### src/rtl/fifo_fill_ctrl.sv
// Fill/drain sequencer: loads each byte FIFO from one memory word, then drains the
// whole bank in lockstep and flags when the MAC inputs are valid.
module fifo_fill_ctrl #(
  parameter int unsigned DATA_WIDTH = 8,
  parameter int unsigned DEPTH      = 8,
  parameter int unsigned NUM_FIFOS  = 9,
  parameter int unsigned ADDR_WIDTH = 32,
  parameter int unsigned WORD_WIDTH = DATA_WIDTH * DEPTH
) (
  input  logic                  clk,
  input  logic                  rst,
  input  logic                  start,
  input  logic [ADDR_WIDTH-1:0] base_addr,
  output logic [ADDR_WIDTH-1:0] mem_address,
  output logic                  mem_read,
  input  logic                  mem_waitrequest,
  input  logic [WORD_WIDTH-1:0] mem_readdata,
  input  logic                  mem_readdatavalid,
  output logic [NUM_FIFOS-1:0]  fifo_wren,
  output logic [DATA_WIDTH-1:0] fifo_wdata,
  input  logic [NUM_FIFOS-1:0]  fifo_full,
  input  logic [NUM_FIFOS-1:0]  fifo_empty,
  output logic                  fifo_rden,
  output logic                  mac_clr,
  output logic                  mac_en,
  output logic                  busy,
  output logic                  done
);

  localparam int unsigned KW = (NUM_FIFOS > 1) ? $clog2(NUM_FIFOS) : 1;
  localparam int unsigned BW = (DEPTH > 1) ? $clog2(DEPTH) : 1;
  localparam logic [KW-1:0] KLast = KW'(NUM_FIFOS - 1);
  localparam logic [BW-1:0] BLast = BW'(DEPTH - 1);

  typedef enum logic [2:0] {StIdle, StReq, StWait, StWrite, StDrain, StDone} state_e;

  state_e                state_q, state_d;
  logic [KW-1:0]         k_q, k_d;
  logic [BW-1:0]         byte_q, byte_d;
  logic [BW-1:0]         drain_q, drain_d;
  logic [WORD_WIDTH-1:0] sh_q, sh_d;
  logic                  clr_q, clr_d;
  logic                  mac_en_q;

  always_ff @(posedge clk) begin
    if (rst) begin
      state_q  <= StIdle;
      k_q      <= '0;
      byte_q   <= '0;
      drain_q  <= '0;
      sh_q     <= '0;
      clr_q    <= 1'b0;
      mac_en_q <= 1'b0;
    end else begin
      state_q  <= state_d;
      k_q      <= k_d;
      byte_q   <= byte_d;
      drain_q  <= drain_d;
      sh_q     <= sh_d;
      clr_q    <= clr_d;
      mac_en_q <= fifo_rden;
    end
  end

  assign mac_en = mac_en_q;

  always_comb begin
    state_d     = state_q;
    k_d         = k_q;
    byte_d      = byte_q;
    drain_d     = drain_q;
    sh_d        = sh_q;
    clr_d       = 1'b0;
    mem_read    = 1'b0;
    mem_address = '0;
    fifo_wren   = '0;
    fifo_wdata  = '0;
    fifo_rden   = 1'b0;
    mac_clr     = 1'b0;
    busy        = 1'b0;
    done        = 1'b0;
    unique case (state_q)
      StIdle, StDone: begin
        done = (state_q == StDone);
        if (start) begin
          k_d     = '0;
          byte_d  = '0;
          drain_d = '0;
          clr_d   = 1'b1;
          state_d = StReq;
        end
      end
      StReq: begin
        busy        = 1'b1;
        mem_read    = 1'b1;
        mem_address = base_addr + ADDR_WIDTH'(k_q);
        // clr_q is only set on the cycle entering the sequence
        mac_clr     = clr_q;
        if (!mem_waitrequest) state_d = StWait;
      end
      StWait: begin
        busy = 1'b1;
        if (mem_readdatavalid) begin
          sh_d    = mem_readdata;
          state_d = StWrite;
        end
      end
      StWrite: begin
        busy       = 1'b1;
        fifo_wdata = sh_q[DATA_WIDTH-1:0];
        if (!fifo_full[k_q]) begin
          fifo_wren[k_q] = 1'b1;
          sh_d           = sh_q >> DATA_WIDTH;
          if (byte_q == BLast) begin
            byte_d = '0;
            if (k_q == KLast) begin
              state_d = StDrain;
            end else begin
              k_d     = k_q + 1'b1;
              state_d = StReq;
            end
          end else begin
            byte_d = byte_q + 1'b1;
          end
        end
      end
      StDrain: begin
        busy = 1'b1;
        if (!(|fifo_empty)) begin
          fifo_rden = 1'b1;
          if (drain_q == BLast) state_d = StDone;
          else drain_d = drain_q + 1'b1;
        end
      end
      default: state_d = StIdle;
    endcase
  end

endmodule

### config.mk
export PLATFORM = ihp-sg13g2
export DESIGN_NAME = fifo_fill_ctrl
export DESIGN_NICKNAME = d
export VERILOG_FILES = /design/src/rtl/fifo_fill_ctrl.sv
export SDC_FILE = /design/constraint.sdc
export NUM_CORES = 1
export LEC_CHECK = 0
export BUFFER_PORTS_ARGS = -buffer_cell sg13g2_buf_4
export CORE_MARGIN = 20
export CORE_UTILIZATION = 55
export CTS_BUF_LIST = sg13g2_buf_16
export CTS_CLUSTER_DIAMETER = 150
export CTS_CLUSTER_SIZE = 4
export DETAILED_ROUTE_END_ITERATION = 16
export GPL_TIMING_DRIVEN = 0
export PLACE_DENSITY_LB_ADDON = 0.3
export SLEW_MARGIN = 10
export SYNTH_ARGS = -nofsm -noshare
export SYNTH_HDL_FRONTEND = slang
export SYNTH_SLANG_ARGS = --single-unit
### constraint.sdc
create_clock -name clk -period 6.05 [get_ports clk]
set_clock_uncertainty 0.05 [all_clocks]
set_input_delay 1.815 -clock clk [delete_from_list [all_inputs] [get_ports clk]]
set_output_delay 1.815 -clock clk [all_outputs]
set_load 0.005 [all_outputs]
### Word level (Yosys, flattened, before mapping)

Index checks and enable logic that the tools add are counted.

| storage, ports and cells | value |
|---|---|
| bits in registers | 79 |
| input port bits | 119 |
| bits in latches | 0 |
| output and inout port bits | 55 |
| memories | 0 |
| bits in read-only memories | 0 |
| logic and storage cells | 84 |
| bits in writable memories | 0 |

| operators by class | value |
|---|---|
| multipliers | 0 |
| $lt $le $gt $ge | 2 |
| reductions and logical operators | 14 |
| bitwise operators | 1 |
| eq/ne operators | 17 |
| shift-type cells | 0 |
| multiplexer cells | 39 |
| divide/modulo/power cells | 0 |
| add/subtract/negate cells | 4 |

Operators with widths:

| cell | count |
|---|---|
| $mux 64 | 2 |
| $pmux 64 s2 | 1 |
| $mux 3 | 13 |
| $add 32x4->32 | 1 |
| $mux 32 | 1 |
| $mux 9 | 2 |
| $ne 2x2->1 const B | 9 |
| $mux 4 | 4 |
| $pmux 3 s5 | 1 |
| $eq 3x3->1 const B | 4 |
| $pmux 3 s2 | 2 |
| $mux 1 | 9 |
| $reduce_or 9->1 | 1 |
| $mux 8 | 1 |
| $pmux 4 s2 | 1 |
| $reduce_and 7->1 | 1 |
| $add 3x1->3 const B | 2 |
| $eq 3x2->1 const B | 2 |
| $reduce_and 3->1 | 2 |
| $reduce_bool 2->1 | 3 |
| $lt 4x5->1 const B | 1 |
| $reduce_and 5->1 | 1 |
| $add 4x1->4 const B | 1 |
| $bmux 1 s4 | 1 |
| other kinds (10) | 11 |

### Logic depth before layout (Yosys ltp)

Gate-level depths: netlist of the first run.

| logic depth | value |
|---|---|
| depth in word-level cells | 6 |
| depth in mapped cells | 9 |
| depth with buffers taken out | 5 |

### Worst setup path after synthesis of the first run

OpenSTA, ideal clock, no wires.

| timing path | value |
|---|---|
| path type | input -> output |
| from | input base_addr[6] |
| to | output mem_address[26] |
| arrival | 2.779 ns |
| path buffers | 3 |
| required time | 4.185 ns |
| stages | 8 |
| setup slack | 1.406 ns |
| cell sequence | buf_8 > nand4_1 > buf_4 > nor3_2 > nand4_1 > buf_4 > nor4_2 > mux2_1 |

| between the ends | value |
|---|---|
| longest elaborated chain between the ends | 2 |

RTL lines:

| what | line | RTL |
|---|---|---|
| start, declared | 13 | `input logic [ADDR_WIDTH-1:0] base_addr,` |
| $add 32x4->32 | 96 | `mem_address = base_addr + ADDR_WIDTH'(k_q);` |
| $mux 32 | 82 | `unique case (state_q)` |
| end, declared | 14 | `output logic [ADDR_WIDTH-1:0] mem_address,` |

No other way between the ends.

### Worst setup path in the final report of the first run

| timing path | value |
|---|---|
| from | input base_addr[9] |
| to | output mem_address[26] |

Same word-level chain as after synthesis.

==> results of run 1 <==
## kinds of logic (layout without fill, tap and decap cells)
group,Yosys count,count (layout),share of synthesized area
XOR/XNOR,9,9,0.01228
buffers and inverters,139,380,0.1095
other,1,79,0.0006824
flip-flops,79,79,0.3639
AND/OR/NAND/NOR,287,287,0.2451
AO/OA/AOI/OAI,132,132,0.1457
multiplexers,72,72,0.1228
## final cells by class
type / instances / area (µm²)
Sequential cell: 79 / 3870
Clock buffer: 17 / 771.1
Multi-Input combinational cell: 500 / 5594
Clock inverter: 1 / 5.443
Timing Repair Buffer: 223 / 2859
Fill cell: 803 / 4039
Inverter: 74 / 402.8
Buffer: 65 / 762.0
Tie cell: 79 / 573.4
## cells in the mapped netlist, types with 2 or more instances
master	instances	area share
nand4_1	15	0.015
nor3_2	9	0.014
and3_1	3	0.0036
or4_1	3	0.0041
a22oi_1	2	0.0020
nor2_2	2	0.0020
and4_1	2	0.0027
a21o_1	3	0.0036
nor4_2	3	0.0061
and2_1	21	0.018
dfrbpq_1	79	0.36
buf_2	10	0.0085
mux2_1	72	0.12
or2_1	3	0.0026
nand2_1	37	0.025
nand2b_1	16	0.014
nor2b_1	5	0.0043
inv_1	74	0.038
nand3_1	18	0.015
nor4_1	12	0.012
a21oi_1	23	0.020
buf_4	15	0.020
nand3b_1	6	0.0072
o21ai_1	42	0.036
xnor2_1	9	0.012
a221oi_1	61	0.083
buf_1	30	0.020
nor3_1	18	0.015
buf_8	10	0.022
nor2_1	102	0.070
or3_1	8	0.0096
## final timing paths
kind | slack [ns] | depth (start not counted) | end
max reg2reg | 3.90 | 13 | sh_q[42]
max | 0.97 | 10 | mem_address[26]
min | 0.25 | 2 | sh_q[30]
min reg2reg | 0.25 | 2 | sh_q[30]
## stage by stage
stage / area, µm² / power [W]
CTS: 14840 / 0.001663
global placement: 13680 / 0.001056
global route: 14840 / 0.001712
detailed placement: 14060 / 0.001078
finish: 14840 / 0.001660
floorplan: 11200 / 0.0009372
## power groups by stage
stage / clock network (W) / logic [W] / registers [W]
2_1_floorplan: 0 / 0.000165 / 0.000772
3_3_place_gp: 0 / 0.000281 / 0.000775
3_5_place_dp: 0 / 0.000301 / 0.000777
4_1_cts: 0.000587 / 0.000304 / 0.000771
5_1_grt: 0.000608 / 0.000330 / 0.000773
6_report: 0.000583 / 0.000305 / 0.000771
## sequential cells by signal, summed over array words and instances, names as in the netlist
register,flops
byte_q,3
clr_q,1
drain_q,3
k_q,4
mac_en,1
sh_q,64
state_q,3
## per-layer routing
layer / track usage / share of wire
Metal2: 0.2792 / 0.54
Metal3: 0.1676 / 0.43
Metal4: 0 / 0.031
Metal5: 0 / 0.000077
## worst max-delay path: stages
cell and delay [ns]:
buf_4 0.07, nand4_1 0.11, buf_4 0.12, nor3_2 0.21, nand4_1 0.17, buf_4 0.11
buf_1 0.18, nor4_2 0.15, mux2_1 0.20, buf_4 0.08
==> key figures, run 1 <==
Worst setup path
  • CP endpoint kind: primary output
  • CP Data Required Time: 4.18 ns
  • Reg2Reg Launch Point: k_q[2]
  • Crit path from: base_addr[9]
  • CP arrival: 3.22 ns
  • Critical path class: input pin to primary output
  • CP Launch Type: input pin
  • Critical Path Fanout Max: 8

Cells and area
  • Most frequent cells in the layout: buf_4 (186), nor2_1 (102), buf_1 (82)
  • Share of cells above drive strength 1: 0.2331
  • Ant diodes: 0
  • Fin nets: 1,158
  • Non-filler instance count after layout: 1,038
  • Commonest non-fill, non-tap cell in the layout: buf_4
  • Util after Layout: 0.7860
  • Area growth from synthesis to layout: 39.51%

Run
  • Max-Cap Viols: 0

Pwr
  • Lkg Pwr: 372.8 nW
  • Cell Pwr Density: 111.8 mW/mm²
  • Switch share: 0.2018
  • Clk pwr share: 0.351
  • Int Pwr: 0.001324 W
  • Comb power frac: 0.184
  • Seq pwr share: 0.465
  • VDD IR max: 1622 µV
  • Sw Pwr: 0.0003348 W

Status
  • Failing checks: max-fanout violations
  • Status: finished, violations left

Detailed routing
  • Via count: 6,001
  • DR iter-0 viols: 348
  • DR WL/cell: 25.03 µm
  • Wire length on Metal4: 799 µm
  • Vias per cell: 5.781
  • Routed length on Metal2: 13.96 mm
  • Total wire length: 25.99 mm
  • DR DRC count: 0
  • Routed Antenna Nets: 0
  • Drt pass-1 iters: 5
  • Metal3 routed WL: 11.23 mm

STA
  • Hold Fails Final Rpt: 0
  • Slew @ Worst Pin: 0.5590 ns
  • Final setup violating endpoints: 0
  • Fin. max-slew vios: 0
  • Max Clock Freq: 196.7 MHz
  • Max-fanout violation count: 1
  • Worst setup margin: 0.9664 ns
  • Max-slew headroom: 0.7770
  • Min Tclk post-route: 5.084 ns
  • Crit share post-route: 0.8403
  • RSZ-0062 raised after global routing: false
  • Setup TNS: 0 ns
  • Hold WS: 0.2511 ns

Yosys
  • Main flop type after synthesis: dfrbpq_1
  • Mapped cell area: 0.01064 mm²
  • Synthesized instance count: 719
  • Sequential-to-total area share from yosys stat: 0.3639
  • Synth cell types: 37
  • Synth Warn #: 1
  • Synth Area per Inst: 14.79 µm²
  • Seq cells post-synth: 79

Floorplanning
  • FP Rows: 36
  • Die X: 179.1 µm
  • Core area: 0.01888 mm²
  • Die Span Y: 179.1 µm
  • Tap cells: 0
  • IO Pins: 174
  • Die footprint: 0.03206 mm²
  • Effective utilization at floorplan: 0.5634

Clock tree
  • CTS tree: built
  • # hold bufs at CTS: 0
  • Clk slew on worst S/H paths: 0.02 ns
  • Longest Clk Path Bufs: 2
  • Clock Latency Late Sink: 0.21 ns
  • Post-CTS setup buffers: 0
  • Root Driver: buf_16
  • Clk sink count: 79
  • CTS buffer count: 17
  • H-tree depth: 4
  • Post-cts resize count: 0

Place
  • Detailed Place HPWL: 21.27 mm
  • Pre-CTS setup slack: 1.002 ns
  • Port Buf Inserts: 171
  • RePlAce Congestion: 0.6048
  • Placed cell count: 1,020

Global route
  • Gr ovfl total: 0
  • Initial antenna violation count: 0
  • GRT Overall Usage: 0.1085
  • First-pass GRT wire length: 39.90 mm
  • Number of global-route vias before repair: 5,996
  • Largest net degree at the start of global routing: 17

Hold path
  • Worst Hold Class: flip-flop to flip-flop
  • Hold_sp: sh_q[30]
Note: power is estimated with default switching activity, not from simulation.
==> inputs of run 2 (changes only) <==
CORE_UTILIZATION = 50   (was 55)
clock period = 4.2 ns   (was 6.05 ns; I/O delays follow)
==> run 2 against run 1 <==
  * The flow still finishes with violations (max-fanout violations)
  * Global-route usage is 0.66 points lower
  * Wire length hardly changed
  * Non-clock buffer count stayed put
  * Sequential power is 44% higher
  * First-iteration DRC count is 35% higher
  * Die area is 7.7% higher
  * Worst setup slack worse by 0.74 ns
  * Final cell count stayed put
  * Design area stayed put
  * Critical path type unchanged
  * Largest cell class unchanged
==> key figures, run 2 (synthesized netlist as in run 1, its figures left out) <==
Cells and area
  • Fin nets: 1,158 (unchanged)
  • Share of cells above drive strength 1: 0.2331 (unchanged)
  • Commonest non-fill, non-tap cell in the layout: buf_4 (unchanged)
  • Biggest regs: sh_q: 64 flops, k_q: 4 flops (unchanged)
  • Max reg flops: 64 (unchanged)
  • Ant diodes: 0 (unchanged)
  • Area growth from synthesis to layout: 39.51% (unchanged)
  • Largest reg by FF count: sh_q (unchanged)
  • Most frequent cells in the layout: buf_4 (186), nor2_1 (102), buf_1 (82) (unchanged)

Place
  • Detailed Place HPWL: 21.26 mm (was 21.27 mm)
  • Pre-CTS setup slack: 0.2571 ns (was 1.002 ns)
  • RePlAce Congestion: 0.6027 (was 0.6048)
  • Port Buf Inserts: 171 (unchanged)

STA
  • Hold Fails Final Rpt: 0 (unchanged)
  • RSZ-0062 raised after global routing: false (unchanged)
  • Setup TNS: 0 ns (unchanged)
  • Worst setup margin: 0.2272 ns (was 0.9664 ns)
  • Max-fanout violation count: 1 (unchanged)
  • Fin. max-slew vios: 0 (unchanged)
  • Max Clock Freq: 251.7 MHz
  • Max-slew headroom: 0.7462 (was 0.7770)
  • Final setup violating endpoints: 0 (unchanged)
  • Hold WS: 0.2460 ns (was 0.2511 ns)
  • Crit share post-route: 0.9459
  • Slew @ Worst Pin: 0.6363 ns (was 0.5590 ns)
  • Min Tclk post-route: 3.973 ns

Worst setup path
  • Most used cell, CP: buf_4 (unchanged)
  • Crit path cell chain: buf_4, nand4_1, buf_4, nor3_2, nand4_1, buf_4, buf_1, nor4_2, mux2_1, buf_4 (unchanged)
  • Crit path from: base_addr[8] (was base_addr[9])
  • Critical Path Fanout Max: 8 (unchanged)
  • Crit path capture: mem_address[26] (unchanged)
  • CP Launch Type: input pin (unchanged)
  • CP endpoint kind: primary output (unchanged)
  • Worst Reg2Reg Path Length in Cells: 13 (unchanged)
  • CP arrival: 2.66 ns (was 3.22 ns)
  • Reg2Reg Launch Point: k_q[2] (unchanged)
  • CP Data Required Time: 2.89 ns (was 4.18 ns)
  • Critical path class: input pin to primary output (unchanged)
  • R2r setup slk: 2.06 ns (was 3.90 ns)
  • Crit-path slowest cell: nor3_2 (unchanged)
  • Worst stage delay on the critical path: 0.22 ns (was 0.21 ns)
  • FF-to-FF End: sh_q[32] (was sh_q[42])

Clock tree
  • # hold bufs at CTS: 0 (unchanged)
  • H-tree depth: 4 (unchanged)
  • Clk slew on worst S/H paths: 0.02 ns (about the same)
  • Clk sink count: 79 (unchanged)
  • Longest Clk Path Bufs: 2 (unchanged)
  • CTS tree: built (unchanged)
  • Post-cts resize count: 0 (unchanged)
  • Post-CTS setup buffers: 0 (unchanged)
  • Root Driver: buf_16 (unchanged)
  • Clock Latency Late Sink: 0.21 ns (about the same)
  • CTS buffer count: 17 (unchanged)

Pwr
  • Int Pwr: 0.001908 W (was 0.001324 W)
  • Clk pwr share: 0.350 (was 0.351)
  • Sw Pwr: 0.0004762 W (was 0.0003348 W)
  • Switch share: 0.1997 (was 0.2018)
  • Comb power frac: 0.184 (about the same)
  • Lkg Pwr: 455.5 nW (was 372.8 nW)
  • VDD IR max: 3788 µV (was 1622 µV)
  • Seq pwr share: 0.466 (was 0.465)
  • Cell Pwr Density: 160.7 mW/mm² (was 111.8 mW/mm²)

Floorplanning
  • Tap cells: 0 (unchanged)
  • FP Rows: 37 (was 36)
  • Die footprint: 0.03454 mm² (was 0.03206 mm²)
  • Effective utilization at floorplan: 0.5229 (was 0.5634)
  • IO Pins: 174 (unchanged)
  • Die X: 185.9 µm (was 179.1 µm)
  • Die Span Y: 185.9 µm (was 179.1 µm)
  • Core area: 0.02034 mm² (was 0.01888 mm²)

Status
  • Status: finished, violations left (unchanged)
  • Failing checks: max-fanout violations (unchanged)

Detailed routing
  • DR iter-0 viols: 471 (was 348)
  • Via count: 5,962 (was 6,001)
  • Top sig layer: Metal4 (was Metal5)
  • Metal3 routed WL: 11.68 mm (was 11.23 mm)
  • DR WL/cell: 25.02 µm (was 25.03 µm)
  • Routed length on Metal2: 13.60 mm (was 13.96 mm)
  • Drt pass-1 iters: 5 (unchanged)
  • DR DRC count: 0 (unchanged)
  • Total wire length: 25.97 mm (was 25.99 mm)
  • Vias per cell: 5.744 (was 5.781)
  • Wire length on Metal4: 694 µm (was 799 µm)
  • Routed Antenna Nets: 0 (unchanged)

Run
  • Max-Cap Viols: 0 (unchanged)

Global route
  • Gr ovfl total: 0 (unchanged)
  • Largest net degree at the start of global routing: 17 (unchanged)
  • Initial antenna violation count: 0 (unchanged)
  • Number of global-route vias before repair: 6,226 (was 5,996)
  • First-pass GRT wire length: 40.80 mm (was 39.90 mm)
  • GRT Overall Usage: 0.1019 (was 0.1085)

Hold path
  • Worst Hold Class: flip-flop to flip-flop (unchanged)
[run 2: final cells by class]
cell class	count	area [µm²]
flip-flops and latches	79	3870
inverters	74	402.8
plain buffers	65	762.0
clock buffers	17	771.1
fillers	941	5503
multi-input cells	500	5594
repair buffers	223	2859
clock inverters	1	5.443
tie cells	79	573.4
[run 2: worst min path at each step]
stage,startpoint,end,cells past startpoint,slack (ns)
finish,sh_q[59],sh_q[59],2,0.25
global placement,sh_q[61],sh_q[61],2,0.24
floorplan,drain_q[2],drain_q[2],2,0.23
CTS,sh_q[61],sh_q[61],2,0.25
global route,sh_q[59],sh_q[59],2,0.26
detailed placement,sh_q[61],sh_q[61],2,0.24
[run 2: power by group through the flow]
stage          sequential, W  combinational (W)  clock, W
6_report             0.00111           0.000438  0.000836
5_1_grt              0.00111           0.000478  0.000872
4_1_cts              0.00111           0.000438  0.000844
3_5_place_dp         0.00112           0.000434         0
3_3_place_gp         0.00112           0.000407         0
2_1_floorplan        0.00111           0.000237         0
[run 2: stage by stage]
| step | power [W] | util | std cells | instance area, µm² |
|---|---|---|---|---|
| 2_1_floorplan | 0.001350 | - | 797 | 11200 |
| 3_3_place_gp | 0.001523 | 0.6727 | 968 | 13680 |
| 3_5_place_dp | 0.001552 | 0.6913 | 1020 | 14060 |
| 4_1_cts | 0.002392 | 0.7295 | 1038 | 14840 |
| 6_report | 0.002384 | 0.7295 | 1038 | 14840 |
| 5_1_grt | 0.002464 | 0.7295 | 1038 | 14840 |
[run 2: layer usage]
metal | track usage | vias to the layer above
Metal1 | - | 3132
Metal2 | 0.2519 | 2664
Metal3 | 0.1645 | 166
Metal4 | 0.001051 | 0
Metal5 | 0 | -
[run 2: worst max-delay path, delay by kind of cell]
family	cells	cell delay [ns]
buffers and inverters	5	0.55
muxes	1	0.20
and+or+nand+nor	4	0.65
==> inputs of run 3 (changes only) <==
CORE_UTILIZATION = 51   (was 50)
CTS_BUF_LIST = sg13g2_buf_8   (was sg13g2_buf_16)
==> run 3 against run 2 <==
  * The flow still finishes with violations (max-fanout violations)
  * Highest routed layer is now Metal5
  * Power shrank 14%
  * Sequential cell count is the same
  * Global-route usage grew 0.098 points
  * Non-clock buffer count is the same
  * Sequential share of layout area grew 0.67 points
  * Critical path depth is the same
  * Fmax is essentially flat
  * Clock power shrank 41%
  * Register-to-register slack lost 0.03 ns
  * Critical path type unchanged
  * Combinational power is essentially flat
==> key figures, run 3 (synthesized netlist as in run 1, its figures left out) <==
Status
  • Status: finished, violations left (unchanged)
  • Failing checks: max-fanout violations (unchanged)

Floorplanning
  • Core area: 0.02014 mm² (was 0.02034 mm²)
  • Effective utilization at floorplan: 0.5281 (was 0.5229)
  • Die Span Y: 184.4 µm (was 185.9 µm)
  • Die footprint: 0.03401 mm² (was 0.03454 mm²)
  • IO Pins: 174 (unchanged)
  • Tap cells: 0 (unchanged)
  • Die X: 184.4 µm (was 185.9 µm)
  • FP Rows: 37 (unchanged)

STA
  • Slew @ Worst Pin: 0.5834 ns (was 0.6363 ns)
  • Crit share post-route: 0.9461 (was 0.9459)
  • Max Clock Freq: 251.7 MHz (about the same)
  • Fin. max-slew vios: 0 (unchanged)
  • Max-fanout violation count: 1 (unchanged)
  • RSZ-0062 raised after global routing: false (unchanged)
  • Max-slew headroom: 0.7673 (was 0.7462)
  • Min Tclk post-route: 3.974 ns (was 3.973 ns)
  • Final setup violating endpoints: 0 (unchanged)
  • Setup TNS: 0 ns (unchanged)
  • Hold Fails Final Rpt: 0 (unchanged)

Hold path
  • Worst Hold Class: flip-flop to flip-flop (unchanged)

Pwr
  • VDD IR max: 1877 µV (was 3788 µV)
  • Total chip power: 0.002043 W (was 0.002384 W)
  • Cell Pwr Density: 141.2 mW/mm² (was 160.7 mW/mm²)
  • Lkg Pwr: 449.2 nW (was 455.5 nW)

Cells and area
  • Biggest regs: sh_q: 64 flops, k_q: 4 flops (unchanged)
  • Most frequent cells in the layout: buf_4 (186), nor2_1 (102), buf_1 (82) (unchanged)
  • Area growth from synthesis to layout: 36.03% (was 39.51%)
  • Non-filler instance count after layout: 1,038 (unchanged)
  • Ant diodes: 0 (unchanged)
  • Util after Layout: 0.7184 (was 0.7295)
  • Multi-input logic area: 0.005594 mm² (unchanged)
  • FF/Latch Area: 0.003870 mm² (unchanged)
  • Commonest non-fill, non-tap cell in the layout: buf_4 (unchanged)
  • Largest reg by FF count: sh_q (unchanged)
  • Max reg flops: 64 (unchanged)
  • Fin nets: 1,158 (unchanged)
  • Filler cells: 986 (was 941)
  • Share of cells above drive strength 1: 0.2331 (unchanged)

Place
  • RePlAce Congestion: 0.6156 (was 0.6027)
  • Port Buf Inserts: 171 (unchanged)
  • Placed cell count: 1,020 (unchanged)
  • Detailed Place HPWL: 21.41 mm (was 21.26 mm)

Worst setup path
  • CP arrival: 2.66 ns (about the same)
  • CP endpoint kind: primary output (unchanged)
  • CP Data Required Time: 2.89 ns (about the same)
  • CP Launch Type: input pin (unchanged)
  • Critical path class: input pin to primary output (unchanged)
  • Critical Path Fanout Max: 8 (unchanged)

Clock tree
  • Post-CTS setup buffers: 0 (unchanged)
  • # hold bufs at CTS: 0 (unchanged)
  • CTS buffer count: 17 (unchanged)
  • Longest Clk Path Bufs: 2 (unchanged)
  • Clk sink count: 79 (unchanged)
  • Clock Latency Late Sink: 0.23 ns (was 0.21 ns)
  • CTS tree: built (unchanged)
  • H-tree depth: 4 (unchanged)
  • Root Driver: buf_8 (was buf_16)
  • Clk slew on worst S/H paths: 0.03 ns (was 0.02 ns)
  • Post-cts resize count: 0 (unchanged)

Global route
  • Gr ovfl total: 0 (unchanged)
  • Initial antenna violation count: 0 (unchanged)
  • Largest net degree at the start of global routing: 17 (unchanged)
  • GRT Overall Usage: 0.1029 (was 0.1019)
  • Number of global-route vias before repair: 6,218 (was 6,226)
  • First-pass GRT wire length: 40.69 mm (was 40.80 mm)

Detailed routing
  • Total wire length: 25.91 mm (was 25.97 mm)
  • DR WL/cell: 24.96 µm (was 25.02 µm)
  • Drt pass-1 iters: 4 (was 5)
  • DR DRC count: 0 (unchanged)
  • DR iter-0 viols: 403 (was 471)
  • Routed Antenna Nets: 0 (unchanged)
  • Routed length on Metal2: 13.45 mm (was 13.60 mm)
  • Metal3 routed WL: 11.79 mm (was 11.68 mm)
  • Via count: 5,928 (was 5,962)
  • Vias per cell: 5.711 (was 5.744)
  • Wire length on Metal4: 635 µm (was 694 µm)

Run
  • Max-Cap Viols: 0 (unchanged)
[run 3: cell types whose count changed in the layout (fill, tap and decap cells not counted)]
cell	delta
buf_8	+17
buf_16	-17
[run 3: where the power goes]
group | internal [W] | switching, W | total [W]
logic | 0.000229 | 0.000208 | 0.000438
clock network | 0.000295 | 0.000201 | 0.000496
registers | 0.00109 | 0.0000160 | 0.00111
total | 0.00162 | 0.000425 | 0.00204
[run 3: path summary, 6_finish.rpt]
check / startpoint / to / slack [ns] / cells past startpoint
max: base_addr[8] / mem_address[26] / 0.23 / 10
max reg2reg: k_q[2] / sh_q[22] / 2.03 / 13
min reg2reg: sh_q[60] / sh_q[60] / 0.25 / 2
min: sh_q[60] / sh_q[60] / 0.25 / 2
[run 3: worst max-delay path: stages]
cell and delay, ns:
buf_4 0.07, nand4_1 0.11, buf_4 0.12, nor3_2 0.22, nand4_1 0.17, buf_4 0.11
buf_1 0.18, nor4_2 0.14, mux2_1 0.20, buf_4 0.08
[run 3: routing by layer]
metal,GRT usage,part of all wire,up-vias
Metal5,0,0.0014,-
Metal1,-,-,3142
Metal2,0.2550,0.52,2643
Metal3,0.1664,0.45,141
Metal4,0.0002672,0.025,2
[run 3: final cells by class]
type,count,area share
Multi-Input combinational cell,500,0.3866
Sequential cell,79,0.2675
Timing Repair Buffer,223,0.1976
Buffer,65,0.05267
Tie cell,79,0.03963
Inverter,74,0.02784
Clock buffer,17,0.02772
Clock inverter,1,0.0003762
[run 3: through the flow]
step	worst slack, ns	hold slack (ns)	area, µm²
after floorplan	0.6664	0.2258	11200
after global placement	0.4375	0.2374	13680
after detailed placement	0.2512	0.2442	14060
after CTS	0.2393	0.2509	14470
after global routing	0.1436	0.2715	14470
final	0.2263	0.2494	14470
